--- src/rtl/minibyte_fetch_unit_pkg.sv ---
// Shared types for the minibyte fetch sequencer: state encoding, registered output bundle
// and the default parameter values used by the fetch unit and the control unit.
package minibyte_fetch_unit_pkg;

    localparam int OPR_BIT_DEFAULT = 7;
    localparam int TO_W_DEFAULT    = 4;
    localparam int TIMEOUT_DEFAULT = 15;

    typedef enum logic [2:0] {
        S_IDLE      = 3'd0,
        S_REQ_OP    = 3'd1,
        S_LATCH_OP  = 3'd2,
        S_REQ_ARG   = 3'd3,
        S_LATCH_ARG = 3'd4,
        S_DONE      = 3'd5,
        S_ERR       = 3'd6
    } fetch_state_e;

    typedef struct packed {
        logic req;
        logic ir_set;
        logic opr_set;
        logic pc_inc;
        logic busy;
        logic done;
        logic err;
    } fetch_out_t;

    function automatic logic is_req_state(input fetch_state_e s);
        return (s == S_REQ_OP) || (s == S_REQ_ARG);
    endfunction

endpackage

--- src/rtl/minibyte_fetch_timer.sv ---
// Ack-wait timer: counts request cycles without an acknowledge and flags the cycle in which
// the count would reach LIMIT. LIMIT = 0 disables expiry.
module minibyte_fetch_timer #(
    parameter int TO_W  = 4,
    parameter int LIMIT = 15
) (
    input  logic clk_in,
    input  logic rst_in,
    input  logic clear_i,
    input  logic enable_i,
    output logic expired_o
);

    localparam logic [TO_W-1:0] LAST = TO_W'(LIMIT - 1);

    logic [TO_W-1:0] count_q, count_d;

    always_comb begin
        // NOTE: default assignment first so every path drives count_d and no latch is inferred.
        count_d = count_q;
        if (clear_i) begin
            count_d = '0;
        end else if (enable_i) begin
            count_d = count_q + 1'b1;
        end
    end

    // NOTE: sequential state uses non-blocking assignments; the async reset clears the counter.
    always_ff @(posedge clk_in or negedge rst_in) begin
        if (!rst_in) begin
            count_q <= '0;
        end else begin
            count_q <= count_d;
        end
    end

    // An ack in the expiring cycle wins because enable_i is low whenever ack is present.
    assign expired_o = (LIMIT != 0) && enable_i && (count_q == LAST);

endmodule

--- src/rtl/minibyte_fetch_unit.sv ---
// Instruction fetch sequencer: reads the opcode (and an operand byte when flagged) over a
// req/ack bus and emits registered set/inc pulses towards the IR, operand and PC registers.
module minibyte_fetch_unit
    import minibyte_fetch_unit_pkg::*;
#(
    parameter int OPR_BIT = OPR_BIT_DEFAULT,
    parameter int TO_W    = TO_W_DEFAULT,
    parameter int TIMEOUT = TIMEOUT_DEFAULT
) (
    input  logic       clk_in,
    input  logic       rst_in,
    input  logic       start_in,
    input  logic       flush_in,
    input  logic [7:0] pc_in,
    input  logic [7:0] mem_data_in,
    input  logic       mem_ack_in,
    output logic       mem_req_out,
    output logic [7:0] mem_addr_out,
    output logic [7:0] data_out,
    output logic       ir_set_out,
    output logic       opr_set_out,
    output logic       pc_inc_out,
    output logic       busy_out,
    output logic       done_out,
    output logic       err_out
);

    fetch_state_e state_q, state_d;
    fetch_out_t   out_q, out_d;
    logic [7:0]   data_q, data_d;
    logic         two_byte_q, two_byte_d;
    logic         in_req, expired, capture;

    assign in_req  = is_req_state(state_q);
    assign capture = in_req && mem_ack_in && !flush_in;

    minibyte_fetch_timer #(
        .TO_W  (TO_W),
        .LIMIT (TIMEOUT)
    ) u_timer (
        .clk_in    (clk_in),
        .rst_in    (rst_in),
        .clear_i   (!in_req),
        .enable_i  (in_req && !mem_ack_in),
        .expired_o (expired)
    );

    always_ff @(posedge clk_in or negedge rst_in) begin
        if (!rst_in) begin
            state_q    <= S_IDLE;
            out_q      <= '0;
            data_q     <= '0;
            two_byte_q <= 1'b0;
        end else begin
            state_q    <= state_d;
            out_q      <= out_d;
            data_q     <= data_d;
            two_byte_q <= two_byte_d;
        end
    end

    always_comb begin
        state_d = state_q;
        if (flush_in) begin
            state_d = S_IDLE;
        end else begin
            unique case (state_q)
                S_IDLE:      if (start_in) state_d = S_REQ_OP;
                S_REQ_OP:    if (mem_ack_in) state_d = S_LATCH_OP;
                             else if (expired) state_d = S_ERR;
                S_LATCH_OP:  state_d = two_byte_q ? S_REQ_ARG : S_DONE;
                S_REQ_ARG:   if (mem_ack_in) state_d = S_LATCH_ARG;
                             else if (expired) state_d = S_ERR;
                S_LATCH_ARG: state_d = S_DONE;
                S_DONE:      state_d = S_IDLE;
                S_ERR:       state_d = S_IDLE;
                default:     state_d = S_IDLE;
            endcase
        end
    end

    // Outputs are decoded from the next state so each pulse is registered for the state it marks.
    always_comb begin
        out_d         = '0;
        out_d.req     = is_req_state(state_d);
        out_d.ir_set  = (state_d == S_LATCH_OP);
        out_d.opr_set = (state_d == S_LATCH_ARG);
        out_d.pc_inc  = (state_d == S_LATCH_OP) || (state_d == S_LATCH_ARG);
        out_d.busy    = (state_d != S_IDLE);
        out_d.done    = (state_d == S_DONE);
        out_d.err     = (state_d == S_ERR);
    end

    always_comb begin
        data_d     = data_q;
        two_byte_d = two_byte_q;
        if (capture) begin
            data_d = mem_data_in;
            if (state_q == S_REQ_OP) begin
                two_byte_d = mem_data_in[OPR_BIT];
            end
        end
    end

    assign mem_addr_out = pc_in;
    assign data_out     = data_q;
    assign mem_req_out  = out_q.req;
    assign ir_set_out   = out_q.ir_set;
    assign opr_set_out  = out_q.opr_set;
    assign pc_inc_out   = out_q.pc_inc;
    assign busy_out     = out_q.busy;
    assign done_out     = out_q.done;
    assign err_out      = out_q.err;

endmodule

--- config.mk ---
export PLATFORM = asap7
export DESIGN_NAME = minibyte_fetch_unit
export DESIGN_NICKNAME = d
export VERILOG_FILES = /design/src/rtl/minibyte_fetch_unit_pkg.sv /design/src/rtl/minibyte_fetch_timer.sv /design/src/rtl/minibyte_fetch_unit.sv
export SDC_FILE = /design/constraint.sdc
export NUM_CORES = 1
export LEC_CHECK = 0
export BUFFER_PORTS_ARGS = -buffer_cell BUFx4_ASAP7_75t_R
export CAP_MARGIN = 20
export CORE_ASPECT_RATIO = 0.7
export CORE_MARGIN = 1
export CORE_UTILIZATION = 35
export CORNER = TC
export CTS_BUF_LIST = BUFx4_ASAP7_75t_R BUFx8_ASAP7_75t_R BUFx16f_ASAP7_75t_R
export CTS_CLUSTER_DIAMETER = 50
export CTS_CLUSTER_SIZE = 12
export DETAILED_ROUTE_END_ITERATION = 6
export GPL_ROUTABILITY_DRIVEN = 0
export HOLD_SLACK_MARGIN = 3.0
export SLEW_MARGIN = 0
export SYNTH_ARGS = -nofsm -noshare
export SYNTH_HDL_FRONTEND = slang
export SYNTH_HIERARCHICAL = 1
export SYNTH_MINIMUM_KEEP_SIZE = 0
export SYNTH_SLANG_ARGS = --single-unit
--- constraint.sdc ---
# times in ps, capacitances in fF
create_clock -name clk_in -period 480 [get_ports clk_in]
set_input_delay 48 -clock clk_in [delete_from_list [all_inputs] [get_ports clk_in]]
set_output_delay 48 -clock clk_in [all_outputs]
set_load 5 [all_outputs]
After elaboration in Yosys (flattened, before gate mapping)
Cells that the tools add are included.
{"block": "op_classes", "addsub": 1, "mul": 0, "div": 0, "magnitude_cmp": 0, "n_eq_ne": 12, "shift": 0, "muxes": 9, "bitwise_logic": 0, "reduce_logical": 12}
{"operator": "3-bit 2-to-1 mux", "count": 6}
{"operator": "3-bit one-hot mux with 5 select lines", "count": 1}
{"operator": "3-bit by 2-bit == test with 1-bit output (second input constant)", "count": 4}
{"operator": "3-bit == test (second input constant)", "count": 4}
{"operator": "4-bit 2-to-1 mux", "count": 2}
{"operator": "3-bit by 1-bit == test with 1-bit output (second input constant)", "count": 2}
{"operator": "4-bit by 1-bit adder with 4-bit output (second input constant)", "count": 1}
{"operator": "4-bit == test (second input constant)", "count": 1}
{"operator": "1-bit logical AND", "count": 4}
{"operator": "3-bit logical NOT", "count": 1}
{"operator": "1-bit logical OR", "count": 3}
{"operator": "3-bit nonzero test", "count": 1}
{"operator": "1-bit logical NOT", "count": 2}
{"operator": "2-bit by 1-bit inequality test with 1-bit output (second input constant)", "count": 1}
{"operator": "2-bit AND reduction", "count": 1}
{"block": "word_totals", "reg_bits": 23, "latch_bits": 0, "ramBits": 0, "mem_bits_ro": 0, "in_bits": 21, "output_inout_bits": 23, "wordCells": 45, "memories": 0}

Longest topological paths before layout
{"block": "logic_depth", "word_depth": 10, "depth_mapped": 11, "ltp_nobuf": 10}

By module
Netlist, hierarchy kept.
{"module": "minibyte_fetch_unit", "n_inst": 1, "cells_per_inst": 98, "area_each_um2": 13.661, "seq_area_each_um2": 7.203}
{"module": "minibyte_fetch_timer", "n_inst": 1, "cells_per_inst": 24, "area_each_um2": 3.266, "seq_area_each_um2": 1.516}

Worst setup path after synthesis
No wires, ideal clock.
{"block": "synth_timing", "path_type": "register to register", "from": "register state_q[0]", "to": "register data_q[1] (netlist: data_out[1])", "setup_time_ps": 18.9, "arrival_ps": 357.4, "t_required_ps": 461.1, "slack_ps": 103.7, "stages_incl_launch_ff": 12, "n_path_buf": 1, "period_less_slack_ps": 376.3, "cell_sequence": "DFFASRHQNx1 INVx2 AND3x1 AND4x2 OR2x2 AO32x1 OR2x6 INVx5 AOI211x1 BUFx6f OR3x1 OA21x2"}
{"block": "synth_via", "elab_chain_cells": 4, "elab_cells_between_ends": 5, "classes_between": "2 x eq/ne; 3 x reduce/logical"}
{"element": "start: declaration", "line_no": "minibyte_fetch_unit.sv:28", "source": "fetch_state_e state_q, state_d;"}
{"element": "start signal: assignment", "line_no": "minibyte_fetch_unit.sv:55", "source": "state_q <= state_d;"}
{"element": "3-bit by 1-bit == test with 1-bit output or 3-bit by 2-bit == test with 1-bit output (tied branches)", "line_no": "minibyte_fetch_unit_pkg.sv:30", "source": "return (s == S_REQ_OP) || (s == S_REQ_ARG);"}
{"element": "1-bit logical OR *", "line_no": "minibyte_fetch_unit_pkg.sv:30"}
{"element": "1-bit logical AND * (2 in a row)", "line_no": "minibyte_fetch_unit.sv:35", "source": "assign capture = in_req && mem_ack_in && !flush_in;"}
{"element": "end signal: assignment", "line_no": "minibyte_fetch_unit.sv:57", "source": "data_q <= data_d;"}
{"element": "end: declaration", "line_no": "minibyte_fetch_unit.sv:30", "source": "logic [7:0] data_q, data_d;"}
Every way passes the cells marked *; elsewhere a longest branch is shown, timed or not.
A chain may end at the register's enable or synchronous reset.

Worst setup path after layout
{"block": "layout_timing", "from": "register state_q[0]", "to": "register data_q[6] (netlist: data_out[6])"}
The elaborated chain is that of the path after synthesis.

==> out/results.txt <==
via count = 1099
input/output buffers = 27
total CTS buffers = 3
Final Power = 192.9 uW
Syn Std Cell Area = 16.93 um2
Cells after DPL = 201
RSZ-0062 raised after global routing = false
Sink Count = 23
Slew @ Worst Pin = 136.8 ps
CTS tree = built
Worst Setup End Kind = flip-flop
pin count of the biggest net entering global routing = 24
H-tree levels = 1
vias in the first global route = 1007
worst setup path start = state_q[0]$_DFF_PN0_
status = finished, final reports clean
max incr delay on CP = 82 ps
post-synthesis async set-or-reset flop share = 1.000
Yosys warning total = 33
clock network latency to the later pin of the worst-skew pair = 53 ps
synthesis-stage register bit count = 23
final core utilization = 0.4563
critical path required time = 529 ps
row count = 21
post-route cell area = 21.37 um2
final worst setup slack = 43.75 ps
placeable core region = 46.85 um2
vias per inst = 5.335
Crit Path Max Fanout = 12
WL/cell = 1.330 um
Final #Nets = 186
1st-iter DRT viols = 10
WL M2 = 115 um
GRT Overall Usage = 0.04387
CTS max path bufs = 2
Max-Cap Viols = 0
antenna fix cells = 0
total congestion overflow = 0
Routed M3 length = 114 um
crit path time final = 436.3 ps
startpoint class of the critical path = flip-flop
DR pass1 iterations = 2
synth top area cells = DFFASRHQNx1 (52%), INVx1 (6.7%), OR3x1 (5.2%)
routed wire length = 274 um
final setup skew = 2.415 ps
DRC = 0
Fmax achieved = 2292 MHz
Synth Flop Type = DFFASRHQNx1
Leak = 14.45 nW
I/O Pins = 44
Root Driver = BUFx4
post-synth top area share = 0.5151
setup_tns = 0 ps
Mapped Cells = 122
Cell variety after synth = 31
Seq/Total Area, Yosys = 0.5151
DP HPWL = 220.2 um
PwrDens = 9023 nW/um2
fin. max-slew vios = 0
Initial Util = 0.3613
Arrival @ worst endpoint = 485 ps
slowest CP cell = DFFASRHQNx1
Placement Cell Area = 20.94 um2
most numerous cell in the Yosys netlist = INVx1
CTS clk-pin slew, worst paths = 24 ps
Post-DRT Antenna Nets = 0
proportion of layout cells with a drive suffix above 1 = 0.3354
Area growth syn-to-layout = 26.27%
Die H = 7.818 um
Mapped Avg Cell Area = 0.1387 um2
M4 wire len = 27 um
reg2reg start = state_q[0]$_DFF_PN0_
Die Span X = 10.31 um
Max VDD drop = 1.730 mV
Cell Chain, Critical Path = INVx2 > AND3x1 > AND4x2 > OR2x2 > AO32x1 > OR2x6 > INVx5 > AOI211x1 > NOR2x2 > OA21x2
final hold vios = 0
period utilization = 0.9089
area leader, netlist = DFFASRHQNx1
relative slew slack = 0.5725
Setup WS pre-CTS = 46.06 ps
DIE AREA = 80.62 um2
final setup fails = 0
Crit Path Category = reg2reg
Hold Path Class = in2async
commonest cells in the netlist = INVx1 (26), DFFASRHQNx1 (23), OR3x1 (10), BUFx2 (9), OA21x2 (8)
final non-filler cell total = 206
hold slack = 11.98 ps
first-pass GRT wire length = 451 um
==> kinds of logic after synthesis <==
family	share of synthesized area
AOI/OAI and AO/OA	0.1180
xor gates and xnor gates	0.009475
buffers and inverters	0.1326
DFF	0.5151
other	0.005168
and+or+nand+nor	0.2196
==> registers in the layout (all words and copies together) (netlist names) <==
name             flops
u_timer/count_q      4
ir_set_out           1
data_out             8
done_out             1
two_byte_q           1
mem_req_out          1
state_q              3
err_out              1
opr_set_out          1
busy_out             1
pc_inc_out           1
==> critical path: cells and delay by family, from the launching register on <==
family	cells	cell delay [ps]
AND/OR/NAND/NOR	5	186
buffers and inverters	2	35
AO/OA/AOI/OAI	3	126
flip-flops	1	82
==> layout make-up <==
| type | count | area [um2] |
|---|---|---|
| Clock buffer | 3 | 0.3062 |
| Clock inverter | 1 | 0.05832 |
| Fill cell | 254 | 25.47 |
| Inverter | 29 | 1.356 |
| Multi-Input combinational cell | 57 | 5.876 |
| Sequential cell | 23 | 8.719 |
| Tap cell | 42 | 1.225 |
| Tie cell | 23 | 1.006 |
| Timing Repair Buffer | 28 | 2.829 |
==> path summary, 6_finish.rpt <==
path / cells past startpoint / end / slack (ps)
setup / recovery: 10 / data_out[6]$_DFFE_PN0P_ / 44
hold / removal: 2 / data_out[5]$_DFFE_PN0P_ / 12
setup reg to reg: 10 / data_out[6]$_DFFE_PN0P_ / 44
hold reg to reg: 2 / two_byte_q$_DFFE_PN0P_ / 81
max in group asynchronous: 2 / data_out[4]$_DFFE_PN0P_ / 446
min in group clk_in: 2 / data_out[1]$_DFFE_PN0P_ / 22
==> placed cells by master, fill, tap and decap left out, drive strengths merged <==
master     instances
OR3               10
AO21               4
XNOR2              1
INV               30
NAND3              1
OA21               8
AND2               4
AO221              1
AO32               1
OR4                1
AND3               6
TIEHI             23
OR2                2
BUF               31
NOR2               8
AOI211             1
NAND2              2
DFFASRHQN         23
AOI21              1
AND4               2
AND5               2
OAI21              2
==> power breakdown <==
part,total [mW],internal [mW],leakage (nW),switching (mW)
clock,0.0289,0.0119,0.409,0.0170
sequential,0.0697,0.0639,3.73,0.00580
combinational,0.0943,0.0452,10.3,0.0491
==> what timing repair did <==
action,4_1_cts,5_1_grt
hold buffers,1,0
gates resized for setup,0,0
setup buffers,0,0
hold endpoints to repair,23,0
==> per-layer routing <==
layer,GRT usage,part of all wire
M7,0,0
M6,0.0007570,0
M5,0.02150,0.058
M4,0.02206,0.099
M3,0.07184,0.42
M2,0.1025,0.42
Power figures use the tool's default switching activity.
